File: src/rtl/lsu.sv
// ---------------------------------------------------------------------------
// lsu -- load/store unit between the pipeline MEM stage and the data port of
// the on-chip RAM. The RAM port is word-wide, reads are registered (data one
// cycle after the enable edge) and writes are whole words only. This unit
// adds sub-word loads with sign/zero extension, sub-word stores done as a
// read-modify-write, and range / size / alignment checks.
//
// Optional feature macro: LSU_MISALIGN_EXC_EN
//   defined   : a misaligned half or word request is rejected with resp_err.
//   undefined : the low address bits that a half or word does not use are
//               ignored.
//
// Ports:
//   clk, rst          clock (posedge) and synchronous active-high reset
//   req_valid/ready   request handshake; ready is high only in IDLE
//   req_we            1 = store, 0 = load
//   req_size          00 byte, 01 half, 10 word, 11 illegal
//   req_unsigned      zero-extend sub-word loads
//   req_addr          byte address
//   req_wdata         right-aligned store data
//   resp_valid        one-cycle completion pulse
//   resp_err          request rejected (valid with resp_valid)
//   resp_rdata        extended load data, 0 for stores and errors
//   mem_ena/rw        RAM port enable and direction (0 read, 1 write)
//   mem_addr          word-aligned RAM address
//   mem_wdata         full word written to RAM
//   mem_rdata         RAM read data
// ---------------------------------------------------------------------------
module lsu #(
   parameter logic [31:0] ADDR_LIMIT = 32'h0001_0000
) (
   input  logic        clk,
   input  logic        rst,
   input  logic        req_valid,
   output logic        req_ready,
   input  logic        req_we,
   input  logic [1:0]  req_size,
   input  logic        req_unsigned,
   input  logic [31:0] req_addr,
   input  logic [31:0] req_wdata,
   output logic        resp_valid,
   output logic        resp_err,
   output logic [31:0] resp_rdata,
   output logic        mem_ena,
   output logic        mem_rw,
   output logic [31:0] mem_addr,
   output logic [31:0] mem_wdata,
   input  logic [31:0] mem_rdata
);

   localparam logic MEM_READ  = 1'b0;
   localparam logic MEM_WRITE = 1'b1;

   localparam logic [2:0] S_IDLE = 3'd0;
   localparam logic [2:0] S_RD   = 3'd1;
   localparam logic [2:0] S_CAP  = 3'd2;
   localparam logic [2:0] S_WR   = 3'd3;
   localparam logic [2:0] S_RESP = 3'd4;
   localparam logic [2:0] S_ERR  = 3'd5;

   localparam logic [1:0] SZ_BYTE = 2'b00;
   localparam logic [1:0] SZ_HALF = 2'b01;
   localparam logic [1:0] SZ_WORD = 2'b10;

   logic [2:0]  state;
   logic        we_q;
   logic [1:0]  size_q;
   logic        uns_q;
   logic [31:0] addr_q;
   logic [31:0] store_q;
   logic [31:0] result_q;

   logic        misalign;
   logic        req_bad;
   logic [7:0]  byte_val;
   logic [15:0] half_val;
   logic [31:0] load_val;
   logic [31:0] merged;

   // Alignment check on the incoming request; without the feature the unused
   // low address bits are simply ignored further down.
`ifdef LSU_MISALIGN_EXC_EN
   assign misalign = ((req_size == SZ_HALF) && req_addr[0]) ||
                     ((req_size == SZ_WORD) && (req_addr[1:0] != 2'b00));
`else
   assign misalign = 1'b0;
`endif

   assign req_bad = (req_size == 2'b11) || (req_addr >= ADDR_LIMIT) || misalign;

   // Lane extraction and extension of the returned word for loads, and the
   // read-modify-write merge for sub-word stores. Both only matter in CAP,
   // when mem_rdata holds the word read in RD.
   always_comb begin
      byte_val = 8'h00;
      case (addr_q[1:0])
         2'd0:    byte_val = mem_rdata[7:0];
         2'd1:    byte_val = mem_rdata[15:8];
         2'd2:    byte_val = mem_rdata[23:16];
         default: byte_val = mem_rdata[31:24];
      endcase
      half_val = addr_q[1] ? mem_rdata[31:16] : mem_rdata[15:0];

      load_val = mem_rdata;
      if (size_q == SZ_BYTE) begin
         load_val = uns_q ? {24'h000000, byte_val} : {{24{byte_val[7]}}, byte_val};
      end else if (size_q == SZ_HALF) begin
         load_val = uns_q ? {16'h0000, half_val} : {{16{half_val[15]}}, half_val};
      end

      merged = mem_rdata;
      if (size_q == SZ_BYTE) begin
         merged[{addr_q[1:0], 3'b000} +: 8] = store_q[7:0];
      end else begin
         merged[{addr_q[1], 4'b0000} +: 16] = store_q[15:0];
      end
   end

   // Main sequencer. The request is latched on accept; the result register
   // only changes when a response is produced, so resp_rdata holds the last
   // response value in between.
   always_ff @(posedge clk) begin
      if (rst) begin
         state    <= S_IDLE;
         we_q     <= 1'b0;
         size_q   <= 2'b00;
         uns_q    <= 1'b0;
         addr_q   <= 32'h0;
         store_q  <= 32'h0;
         result_q <= 32'h0;
      end else begin
         case (state)
            S_IDLE: begin
               if (req_valid) begin
                  we_q    <= req_we;
                  size_q  <= req_size;
                  uns_q   <= req_unsigned;
                  addr_q  <= req_addr;
                  store_q <= req_wdata;
                  if (req_bad) begin
                     result_q <= 32'h0;
                     state    <= S_ERR;
                  end else if (req_we && (req_size == SZ_WORD)) begin
                     state <= S_WR;
                  end else begin
                     state <= S_RD;
                  end
               end
            end
            S_RD: begin
               state <= S_CAP;
            end
            S_CAP: begin
               if (we_q) begin
                  store_q <= merged;
                  state   <= S_WR;
               end else begin
                  result_q <= load_val;
                  state    <= S_RESP;
               end
            end
            S_WR: begin
               result_q <= 32'h0;
               state    <= S_RESP;
            end
            S_RESP:  state <= S_IDLE;
            S_ERR:   state <= S_IDLE;
            default: state <= S_IDLE;
         endcase
      end
   end

   // Outputs are decoded from state and the latched request. The enable is
   // gated by rst so a reset landing in the WR cycle suppresses the write.
   assign req_ready  = (state == S_IDLE);
   assign resp_valid = (state == S_RESP) || (state == S_ERR);
   assign resp_err   = (state == S_ERR);
   assign resp_rdata = result_q;
   assign mem_ena    = ((state == S_RD) || (state == S_WR)) && !rst;
   assign mem_rw     = (state == S_WR) ? MEM_WRITE : MEM_READ;
   assign mem_addr   = {addr_q[31:2], 2'b00};
   assign mem_wdata  = store_q;

endmodule

File: config.mk
export PLATFORM = ihp-sg13g2
export DESIGN_NAME = lsu
export DESIGN_NICKNAME = d
export VERILOG_FILES = /design/src/rtl/lsu.sv
export SDC_FILE = /design/constraint.sdc
export NUM_CORES = 1
export LEC_CHECK = 0
export ABC_AREA = 1
export BUFFER_PORTS_ARGS = -buffer_cell sg13g2_buf_4
export CAP_MARGIN = 20
export CORE_ASPECT_RATIO = 0.6
export CORE_UTILIZATION = 45
export DETAILED_ROUTE_END_ITERATION = 10
export PLACE_DENSITY = 0.71
export SETUP_SLACK_MARGIN = 0.3
export SYNTH_ARGS = -nofsm -noshare
export SYNTH_HDL_FRONTEND = slang
export SYNTH_SLANG_ARGS = --single-unit
File: constraint.sdc
create_clock -name clk -period 2.15 [get_ports clk]
set_clock_uncertainty 0.2 [all_clocks]
set_input_delay 0.5375 -clock clk [delete_from_list [all_inputs] [get_ports clk]]
set_output_delay 0.5375 -clock clk [all_outputs]
set_load 0.005 [all_outputs]
==> results of run 1 <==
-- state kept, by name, indices dropped and copies added, names as in the netlist --
register,cells
size_q,2
resp_rdata,32
mem_wdata,32
state,3
uns_q,1
we_q,1
addr_q,32
-- placed cells by master, fill, tap and decap left out, types with 7 or more instances in the layout --
master      n
buf_4     202
nand2_1   183
dfrbpq_1  103
tiehi     103
a21oi_1    90
inv_1      82
nor2_1     81
o21ai_1    78
buf_1      75
nand2b_1   32
nand3_1    23
nor3_1     20
nor2b_1    19
a221oi_1   16
a22oi_1    16
buf_16     16
nor2_2      7
-- cell families (layout without fill, tap and decap cells) --
kind of cell    Yosys count  count (layout)
flops                   103             103
other cells               2             105
compound gates          200             200
buf+inv                 155             383
simple gates            371             371
-- repair_timing --
action,in CTS,in global routing
setup buffers,0,0
endpoints found under the setup margin,0,5
gates resized for setup,0,2
endpoints found under the hold margin,0,0
-- power by group through the flow --
stage / Clock (mW) / Combinational (mW) / Sequential, mW
6_report: 1.73 / 1.02 / 3.00
5_1_grt: 1.82 / 1.13 / 3.02
4_1_cts: 1.75 / 1.02 / 3.00
3_5_place_dp: 0 / 1.01 / 3.02
3_3_place_gp: 0 / 0.997 / 3.02
2_1_floorplan: 0 / 0.483 / 2.98
-- worst max-delay path by stage --
| stage | endpoint | slack, ns | cells after the start | startpoint |
|---|---|---|---|---|
| 2_1_floorplan | mem_wdata[14]$_SDFFE_PP0P_ | 0.52 | 9 | req_valid |
| 3_3_place_gp | resp_rdata[0]$_SDFFE_PP0P_ | 0.22 | 11 | req_addr[17] |
| 3_5_place_dp | addr_q[17]$_SDFFE_PP0P_ | 0.11 | 8 | rst |
| 4_1_cts | addr_q[17]$_SDFFE_PP0P_ | 0.42 | 8 | rst |
| 5_1_grt | resp_rdata[9]$_SDFFE_PP0P_ | 0.32 | 9 | size_q[1]$_SDFFE_PP0P_ |
| 6_report | resp_rdata[18]$_SDFFE_PP0P_ | 0.46 | 9 | state[2]$_SDFFE_PP0P_ |
-- area by class of cell --
| type | count | area [sq um] | share of cell area |
|---|---|---|---|
| sequential | 103 | 5050 | 0.328 |
| multi-input combinational | 571 | 4840 | 0.314 |
| timing repair buffer | 282 | 3540 | 0.230 |
| tie | 105 | 762 | 0.0495 |
| clock buffer | 17 | 749 | 0.0487 |
| inverter | 75 | 415 | 0.0270 |
| clock inverter | 9 | 49.0 | 0.00318 |
-- worst max-delay path, cell delays in order, from the launching register on --
cell      delay (ns)
dfrbpq_1        0.23
nor2_2          0.10
nand2_2         0.08
buf_1           0.17
nor2_2          0.11
buf_1           0.20
buf_1           0.21
a21oi_1         0.11
nor2b_1         0.09
nor2_1          0.06
-- layer usage --
layer / track usage / vias to the layer above / part of all wire
Metal1: - / 3305 / -
Metal2: 0.243 / 2837 / 0.47
Metal3: 0.205 / 171 / 0.49
Metal4: 0.00251 / 12 / 0.031
Metal5: 0.000760 / - / 0.0042
==> results.md, run 1 <==
* Starting Density at 0.465
* Synth Cell Area at approximately 0.011 sq mm
* Worst hold stages at 2
* Fill cells at 1278
* Post-synthesis xor/xnor area fraction at 0
* Mean number of vias per cell at between 5 and 6
* Startpoint Class: register
* Diodes inserted at 0
* Final net count at approximately 1300
* Unrepaired setup endpoints after global routing: no
* Antenna violations before repair at 0
* Violated checks: fanout limit
* Max-cap violation count at 0
* First-pass GRT wire length at 46500 um
* Clk sinks at about 100
* CTS Buf Count at 17
* Syn. warnings at 1
* Peak VDD IR at 25.4 mV
* Post-route ant nets at 0
* Final setup fails at 0
* Setup TNS at 0 ns
* Crit end category: register
* Most common cell in the netlist: nand2_1
* Sw frac at 0.213
* Metal4 WL at 959 um
* Core footprint at between 0.02 and 0.025 sq mm
* Kind of critical path: reg2reg
* Ranking of synthesized cells by area: dfrbpq_1 46%, nand2_1 12%, a21oi_1 7.5%, o21ai_1 6.5%, nor2_1 5.4%
* Placed cell count at 1136
* Max-fanout violation count at 1
* Sequential share of the synthesized area at 0.461
* Final WL at 31200 um
* Gr usage total at 0.112
* Main synth FF type: dfrbpq_1
* R2R cell count at 9
* DP Area at about 0.015 sq mm
* Status: finished, violations left
* Final-report hold violation count at 0
* H-tree Lvls at 4
* Vias in the first global route at roughly 6700
* Combinational fraction of design power at 0.177
* Worst reg2reg startpoint: state[2]$_SDFFE_PP0P_
* Tap cells at 0
* Post-synthesis mux area share at 0
* FF-to-FF End: resp_rdata[18]$_SDFFE_PP0P_
* DRC viols at 0
* Layout area overhead at 40.6%
* Hold Slack at around 0.12 ns
* Worst-path clk slew at 0.03 ns
* Pre-CTS setup slack at around 0.11 ns
* Die area at 0.0368 sq mm
* Placed wire-length estimate at 26200 um
* WL Metal2 at between 10000 and 15000 um
* Vias at roughly 6300
* Syn Inst Count at about 830
* Number of I/O port buffers at approximately 200
* Synth Area per Inst at ~13 sq um
* Final Critical Period at around 1.7 ns
* Tcrit/Tclk final at 0.787
* Later-pin clock latency in the skew report at 0.30 ns
* Number of distinct library cells after synthesis at 25
* Static Leak at about 610 nW
* Hold/Removal Path Class: reg2reg
* Largest net degree at the start of global routing at 17
* Fraction of layout cells with a size suffix above 1 at 0.204
* Req. time, crit path at 2.13 ns
* Iteration-0 DRC Markers at ~280
* Io pins at around 200
* Die Height at around 160 um
* Util after Layout at 0.653
* Area leader, netlist: dfrbpq_1
* CTS tree: done
* Reg-to-reg slack, setup at approximately 0.46 ns
* Simple-Gate Fraction of Synth Area at 0.266
* Pwr dens at ~370 mW/mm^2
* Tot Pwr at 5.75 mW
* Final Worst Setup Slack at about 0.46 ns
* Clock Power Share at 0.301
* HP Start: we_q$_SDFFE_PP0P_
* CTS root buf: buf_8
* Post-CTS Hold Buffers at 0
* Row cnt at 31
* Sw power at between 1 and 1.5 mW
* Rel. slew slack at 0.842
* Compound-gate portion of the synthesized area at 0.176
* Slew @ Worst Pin at 0.396 ns
* Worst hold endpoint: we_q$_SDFFE_PP0P_
* Die Wd at ~240 um
* Sequential share of power at 0.522
* First drt pass iteration count at 4
* Routed wl Metal3 at around 15000 um
* Post-synth top cells: 183 x nand2_1, 103 x dfrbpq_1, 90 x a21oi_1
* Worst-path fanout max at 8
* Top cell type's share of synthesized area at 0.461
* Non-filler cells, final at 1162
* Total global routing overflow at 0
* Wirelength per Cell at between 20 and 30 um
* Clk buf depth at 2
* Max Slew Vio Count at 0
* Final instance area at around 0.015 sq mm
* Largest family of logic cells by synthesized area: simple AND/OR/NAND/NOR gates
* Fmax at between 0.5 and 0.6 GHz
* Placer Congestion at around 0.58
* Internal power at around 4.5 mW
* CP arrival at between 1.5 and 2 ns
* FF+latch count, synth at 103
Power figures use the tool's default switching activity.
==> run 2: changes to the inputs <==
==> constraint.sdc (replaced) <==
create_clock -name clk -period 1.7 [get_ports clk]
set_clock_uncertainty 0.2 [all_clocks]
set_input_delay 0.425 -clock clk [delete_from_list [all_inputs] [get_ports clk]]
set_output_delay 0.425 -clock clk [all_outputs]
set_load 0.005 [all_outputs]
==> run 2 against run 1 <==
Against the previous run: the run still ends with fanout limit unresolved; largest cell class is now multi-input combinational cells; clock-buffer cell count unchanged; clock power up 26%; critical endpoint is now mem_ena; critical path depth down 6; sequential share of layout area down 2.8 points; non-clock buffer count up 50; highest routed layer unchanged; via count up 3.0%; wire length up 2.7%; global-route usage down 0.29 points; worst setup slack worse by 0.20 ns; core utilization up 6.2 points; sequential power up 26%; final cell count up 4.3%.
==> results.md, run 2 (synthesized netlist as in run 1, its figures left out) <==
* Status: finished, violations left (unchanged)
* Violated checks: fanout limit (unchanged)
* Slowest CP cell: dfrbpq_2 (was dfrbpq_1)
* CP arrival at 0.82 ns (was 1.67 ns)
* Routed wl Metal3 at 15500 um (was 15300 um)
* Fmax at around 0.69 GHz
* H-tree Lvls at 4 (unchanged)
* Layout area overhead at 53.9% (was 40.6%)
* Max-cap violation count at 0 (unchanged)
* Tap cells at 0 (unchanged)
* Final Worst Setup Slack at 0.257 ns (was 0.458 ns)
* Static Leak at 564 nW (was 611 nW)
* Largest net degree at the start of global routing at 17 (unchanged)
* Most common cell after layout, fill and taps aside: buf_4 (unchanged)
* Later-pin clock latency in the skew report at 0.30 ns (about the same)
* Diodes inserted at 0 (unchanged)
* Slew @ Worst Pin at 0.246 ns (was 0.396 ns)
* Final Critical Period at around 1.4 ns
* Wirelength per Cell at 26.4 um (was 26.8 um)
* Crit end category: output pin (was register)
* Worst reg2reg startpoint: state[2]$_SDFFE_PP0P_ (unchanged)
* Internal power at 5.96 mW (was 4.52 mW)
* Starting Density at 0.465 (unchanged)
* Crit-path cells: buf_8, nor3_1, buf_4 (was nor2_2, nand2_2, buf_1, nor2_2, buf_1, buf_1, a21oi_1, nor2b_1, nor2_1)
* Clk buf depth at 2 (unchanged)
* Max Slew Vio Count at 0 (unchanged)
* Req. time, crit path at 1.07 ns (was 2.13 ns)
* Metal4 WL at 1120 um (was 959 um)
* Io pins at 204 (unchanged)
* Sequential share of power at 0.500 (was 0.522)
* Post-route ant nets at 0 (unchanged)
* CTS Buf Count at 17 (unchanged)
* Max-fanout violation count at 1 (unchanged)
* CP peak stage delay at 0.20 ns (was 0.23 ns)
* Reg-to-reg slack, setup at 0.26 ns (was 0.46 ns)
* First-pass GRT wire length at 45200 um (was 46500 um)
* Final setup fails at 0 (unchanged)
* Number of I/O port buffers at 201 (unchanged)
* R2R cell count at 10 (was 9)
* Pwr dens at 450 mW/mm^2 (was 373 mW/mm^2)
* Worst-path clk slew at 0.03 ns (about the same)
* WP depth at 3 (was 9)
* Tcrit/Tclk final at 0.849
* CTS tree: done (unchanged)
* Worst-path fanout max at 4 (was 8)
* Peak VDD IR at 9.16 mV (was 25.4 mV)
* DRC viols at 0 (unchanged)
* CP top delay family: buffers and inverters (unchanged)
* Die Wd at 236 um (unchanged)
* Startpoint Class: register (unchanged)
* Rel. slew slack at 0.902 (was 0.842)
* Kind of critical path: reg2out (was reg2reg)
* Gr usage total at 0.109 (was 0.112)
* Worst path buffer plus inverter count at 2 (was 3)
* Hold/Removal Path Class: in2reg (was reg2reg)
* WL Metal2 at 15300 um (was 14700 um)
* Clk sinks at 103 (unchanged)
* Clock Power Share at 0.287 (was 0.301)
* Mean number of vias per cell at 5.37 (was 5.44)
* First drt pass iteration count at 5 (was 4)
* Most frequent cells in the layout: 213 x buf_4, 156 x nand2_1, 103 x tiehi (was 202 x buf_4, 183 x nand2_1, 103 x dfrbpq_1, 103 x tiehi, 90 x a21oi_1)
* Vias in the first global route at 6622 (was 6661)
* Die area at 0.0368 sq mm (unchanged)
* Iteration-0 DRC Markers at 425 (was 279)
* Placer Congestion at 0.504 (was 0.577)
* Antenna violations before repair at 0 (unchanged)
* Setup crit start: state[2]$_SDFFE_PP0P_ (unchanged)
* Final net count at 1308 (was 1258)
* Placed wire-length estimate at 25600 um (was 26200 um)
* Final-report hold violation count at 0 (unchanged)
* Pre-CTS setup slack at -0.0899 ns (was 0.111 ns)
* Tot Pwr at 7.59 mW (was 5.75 mW)
* Total global routing overflow at 0 (unchanged)
* Worst hold stages at 3 (was 2)
* Core footprint at 0.0236 sq mm (unchanged)
* Final WL at 32000 um (was 31200 um)
* Row cnt at 31 (unchanged)
* FF-to-FF End: mem_wdata[4]$_SDFFE_PP0P_ (was resp_rdata[18]$_SDFFE_PP0P_)
* Unrepaired setup endpoints after global routing: yes (was no)
* Sw frac at 0.214 (was 0.213)
* Fraction of layout cells with a size suffix above 1 at 0.318 (was 0.204)
* Vias at 6512 (was 6325)
* Sw power at 1.62 mW (was 1.22 mW)
* CTS root buf: buf_8 (unchanged)
* Combinational fraction of design power at 0.213 (was 0.177)
* Setup crit end: mem_ena (was resp_rdata[18]$_SDFFE_PP0P_)
* Die Height at 156 um (unchanged)
run 2: timing repair:
action | 4_1_cts | 5_1_grt
gates resized for setup | 50 | 125
setup buffers | 17 | 14
endpoints found under the setup margin | 93 | 94
endpoints found under the hold margin | 0 | 0
pin swaps | 10 | 28
hold buffers | 0 | 0
gates cloned | 0 | 0
run 2: how the worst min path moves through the flow:
stage | from | end | slack, ns
after floorplan | we_q$_SDFFE_PP0P_ | we_q$_SDFFE_PP0P_ | 0.07
after global placement | we_q$_SDFFE_PP0P_ | we_q$_SDFFE_PP0P_ | 0.09
after detailed placement | we_q$_SDFFE_PP0P_ | we_q$_SDFFE_PP0P_ | 0.09
after CTS | req_addr[15] | addr_q[15]$_SDFFE_PP0P_ | 0.06
after global routing | req_addr[14] | addr_q[14]$_SDFFE_PP0P_ | 0.06
final | req_addr[15] | addr_q[15]$_SDFFE_PP0P_ | 0.09
run 2: routing by layer:
layer,vias to the layer above,global-route usage,part of all wire
Metal1,3408,-,-
Metal5,-,0.000855,0.0035
Metal2,2913,0.234,0.48
Metal3,180,0.203,0.48
Metal4,11,0.00167,0.035
run 2: worst min-delay path, cell delays in order:
cell,delay (ns)
buf_4,0.06
inv_1,0.03
a21oi_1,0.04
run 2: layout make-up:
type	count	area (sq um)
sequential	103	5050
tie	105	762
clock inverter	9	49.0
inverter	75	464
multi-input combinational	571	5170
clock buffer	17	749
timing repair buffer	332	4610
fill	1136	6710
run 2: power by group through the flow:
stage	combinational [mW]	sequential (mW)	clock [mW]
2_1_floorplan	0.648	3.77	0
5_1_grt	1.76	3.81	2.30
3_5_place_dp	1.35	3.81	0
4_1_cts	1.42	3.79	2.21
6_report	1.62	3.79	2.18
3_3_place_gp	1.34	3.81	0
run 2: stage by stage:
stage	instances	utilization	hold slack, ns	area (sq um)	TNS, ns
2_1_floorplan	934	-	0.0693	11800	0
3_3_place_gp	1155	0.632	0.0866	14900	-1.14
3_5_place_dp	1155	0.632	0.0919	14900	-1.94
4_1_cts	1198	0.680	0.0637	16000	0
5_1_grt	1212	0.715	0.0558	16900	0
6_report	1212	0.715	0.0875	16900	0
==> run 3: changes to the inputs <==
==> constraint.sdc (replaced) <==
create_clock -name clk -period 1.5 [get_ports clk]
set_clock_uncertainty 0.2 [all_clocks]
set_input_delay 0.375 -clock clk [delete_from_list [all_inputs] [get_ports clk]]
set_output_delay 0.375 -clock clk [all_outputs]
set_load 0.005 [all_outputs]
==> run 3 against run 2 <==
Against the previous run: the run still ends with fanout limit unresolved; combinational power grew 40%; first-iteration DRC count grew 4.0%; register-to-register slack lost 0.20 ns; clock-buffer cell count grew 6; die area is the same; clock power grew 17%; critical path depth grew 9; core utilization grew 8.1 points; final area grew 11%; worst setup slack lost 0.20 ns; power grew 21%.
==> results.md, run 3 (synthesized netlist as in run 1, its figures left out) <==
* Status: finished, violations left (unchanged)
* Violated checks: fanout limit (unchanged)
* Most common cell after layout, fill and taps aside: buf_4 (unchanged)
* Later-pin clock latency in the skew report at 0.30 ns (about the same)
* CP arrival at 1.43 ns (was 0.82 ns)
* Placer Congestion at 0.512 (was 0.504)
* Unrepaired setup endpoints after global routing: yes (unchanged)
* Routed wl Metal3 at 15800 um (was 15500 um)
* Tot Pwr at 9.18 mW (was 7.59 mW)
* First drt pass iteration count at 4 (was 5)
* Wirelength per Cell at 26.5 um (was 26.4 um)
* DRC viols at 0 (unchanged)
* Startpoint Class: register (unchanged)
* Final-report hold violation count at 0 (unchanged)
* Mean number of vias per cell at 5.31 (was 5.37)
* Worst-path clk slew at 0.03 ns (about the same)
* Metal4 WL at 1330 um (was 1120 um)
* Total global routing overflow at 0 (unchanged)
* Seq. cell area at 0.00519 sq mm (was 0.00505 sq mm)
* Slew @ Worst Pin at 0.218 ns (was 0.246 ns)
* Final setup fails at 0 (unchanged)
* Metal2 GRT Util at 0.253 (was 0.234)
* Most frequent cells in the layout: 186 x buf_4, 153 x nand2_1, 108 x buf_1 (was 213 x buf_4, 156 x nand2_1, 103 x tiehi)
* Post-route ant nets at 0 (unchanged)
* Setup crit start: state[1]$_SDFFE_PP0P_ (was state[2]$_SDFFE_PP0P_)
* Row cnt at 31 (unchanged)
* Metal4 Use GR at 0.000597 (was 0.00167)
* HP Start: rst (was req_addr[15])
* Number of I/O port buffers at 201 (unchanged)
* Placed cell count at 1198 (was 1155)
* Tcrit/Tclk final at 0.966
* CTS tree: done (unchanged)
* Io pins at 204 (unchanged)
* Reg-to-reg slack, setup at 0.05 ns (was 0.26 ns)
* Tap cells at 0 (unchanged)
* Iteration-0 DRC Markers at 442 (was 425)
* Global routing usage on Metal3 at 0.204 (was 0.203)
* H-tree Lvls at 4 (unchanged)
* FF-to-FF End: mem_wdata[9]$_SDFFE_PP0P_ (was mem_wdata[4]$_SDFFE_PP0P_)
* Pwr dens at 489 mW/mm^2 (was 450 mW/mm^2)
* Vias in the first global route at 6988 (was 6622)
* Static Leak at 507 nW (was 564 nW)
* Worst hold endpoint: state[2]$_SDFFE_PP0P_ (was addr_q[15]$_SDFFE_PP0P_)
* Hold/Removal Path Class: in2reg (unchanged)
* Req. time, crit path at 1.48 ns (was 1.07 ns)
* Max-fanout violation count at 1 (unchanged)
* Util after Layout at 0.796 (was 0.715)
* Placed wire-length estimate at 25500 um (was 25600 um)
* Post-CTS Hold Buffers at 0 (unchanged)
* Clk sinks at 103 (unchanged)
* Diodes inserted at 0 (unchanged)
* Worst hold stages at 2 (was 3)
* Fill cells at 949 (was 1136)
* Antenna violations before repair at 0 (unchanged)
* First-pass GRT wire length at 47300 um (was 45200 um)
* Final net count at 1382 (was 1308)
* Kind of critical path: reg2reg (was reg2out)
* Clk buf depth at 2 (unchanged)
* CTS Buf Count at 17 (unchanged)
* Rel. slew slack at 0.913 (was 0.902)
* Crit end category: register (was output pin)
* Non-filler cells, final at 1292 (was 1212)
* Largest net degree at the start of global routing at 17 (unchanged)
* Hold Slack at 0.0351 ns (was 0.0875 ns)
* Final Critical Period at about 1.4 ns
* Busiest layer in global routing: Metal2 (unchanged)
* Multi-input combinational cell area at 0.00526 sq mm (was 0.00517 sq mm)
* Worst reg2reg startpoint: state[1]$_SDFFE_PP0P_ (was state[2]$_SDFFE_PP0P_)
* R2R cell count at 12 (was 10)
* CTS root buf: buf_8 (unchanged)
* Worst-path fanout max at 7 (was 4)
* Vias at 6857 (was 6512)
* Starting Density at 0.465 (unchanged)
* Fraction of layout cells with a size suffix above 1 at 0.398 (was 0.318)
* Peak VDD IR at 9.48 mV (was 9.16 mV)
* Core footprint at 0.0236 sq mm (unchanged)
* Die area at 0.0368 sq mm (unchanged)
* Die Height at 156 um (unchanged)
* WL Metal2 at 17000 um (was 15300 um)
* Die Wd at 236 um (unchanged)
* Max-cap violation count at 0 (unchanged)
* Layout area overhead at 71.3% (was 53.9%)
* Setup TNS at 0 ns (unchanged)
* Fmax at 0.690 GHz
* Max Slew Vio Count at 0 (unchanged)
* Gr usage total at 0.113 (was 0.109)
* Final WL at 34200 um (was 32000 um)
-- run 3: changes by cell type in the layout (fill, tap and decap cells not counted), sizes merged --
| cell | previous run | this run |
|---|---|---|
| buf | 349 | 429 |
-- run 3: report_power, final --
group	internal, mW	switching (mW)	total, mW
sequential	4.21	0.150	4.36
clock	1.66	0.891	2.55
combinational	1.32	0.944	2.26
total	7.19	1.99	9.18
-- run 3: timing repair --
action | 4_1_cts | 5_1_grt
setup endpoints to repair | 123 | 189
gates resized for setup | 157 | 190
pin swaps | 19 | 35
setup buffers | 14 | 48
-- run 3: stage by stage --
stage          setup slack, ns  instance area (sq um)
2_1_floorplan           0.0460                  12100
6_report                0.0517                  18800
5_1_grt                -0.0445                  18800
3_3_place_gp            -0.149                  15300
4_1_cts                  0.108                  17200
3_5_place_dp            -0.184                  15300
-- run 3: area by class of cell --
| cell class | count | share of cell area |
|---|---|---|
| inverter | 75 | 0.0252 |
| multi-input combinational | 571 | 0.280 |
| tie | 105 | 0.0406 |
| sequential | 103 | 0.277 |
| timing repair buffer | 406 | 0.332 |
| clock buffer | 23 | 0.0423 |
| clock inverter | 9 | 0.00261 |
-- run 3: worst max-delay path, cell delays in order, from the launching register on --
cell and delay [ns]:
dfrbpq_2 0.21, inv_4 0.04, nor3_2 0.07, buf_2 0.12, nand2_2 0.07, buf_1 0.08, nor2_2 0.08, nor2_2 0.06
buf_8 0.10, buf_16 0.08, buf_8 0.07, o21ai_1 0.10, nor2_1 0.06
-- run 3: worst max-delay path by stage --
| stage | endpoint | slack, ns |
|---|---|---|
| detailed placement | resp_rdata[9]$_SDFFE_PP0P_ | -0.18 |
| CTS | req_ready | 0.11 |
| global placement | resp_rdata[30]$_SDFFE_PP0P_ | -0.15 |
| finish | mem_wdata[9]$_SDFFE_PP0P_ | 0.05 |
| global route | resp_rdata[10]$_SDFFE_PP0P_ | -0.04 |
| floorplan | mem_wdata[0]$_SDFFE_PP0P_ | 0.05 |
-- run 3: metal layers --
metal | up-vias | part of all wire
Metal1 | 3566 | -
Metal3 | 205 | 0.46
Metal5 | - | 0.0018
Metal4 | 8 | 0.039
Metal2 | 3078 | 0.50
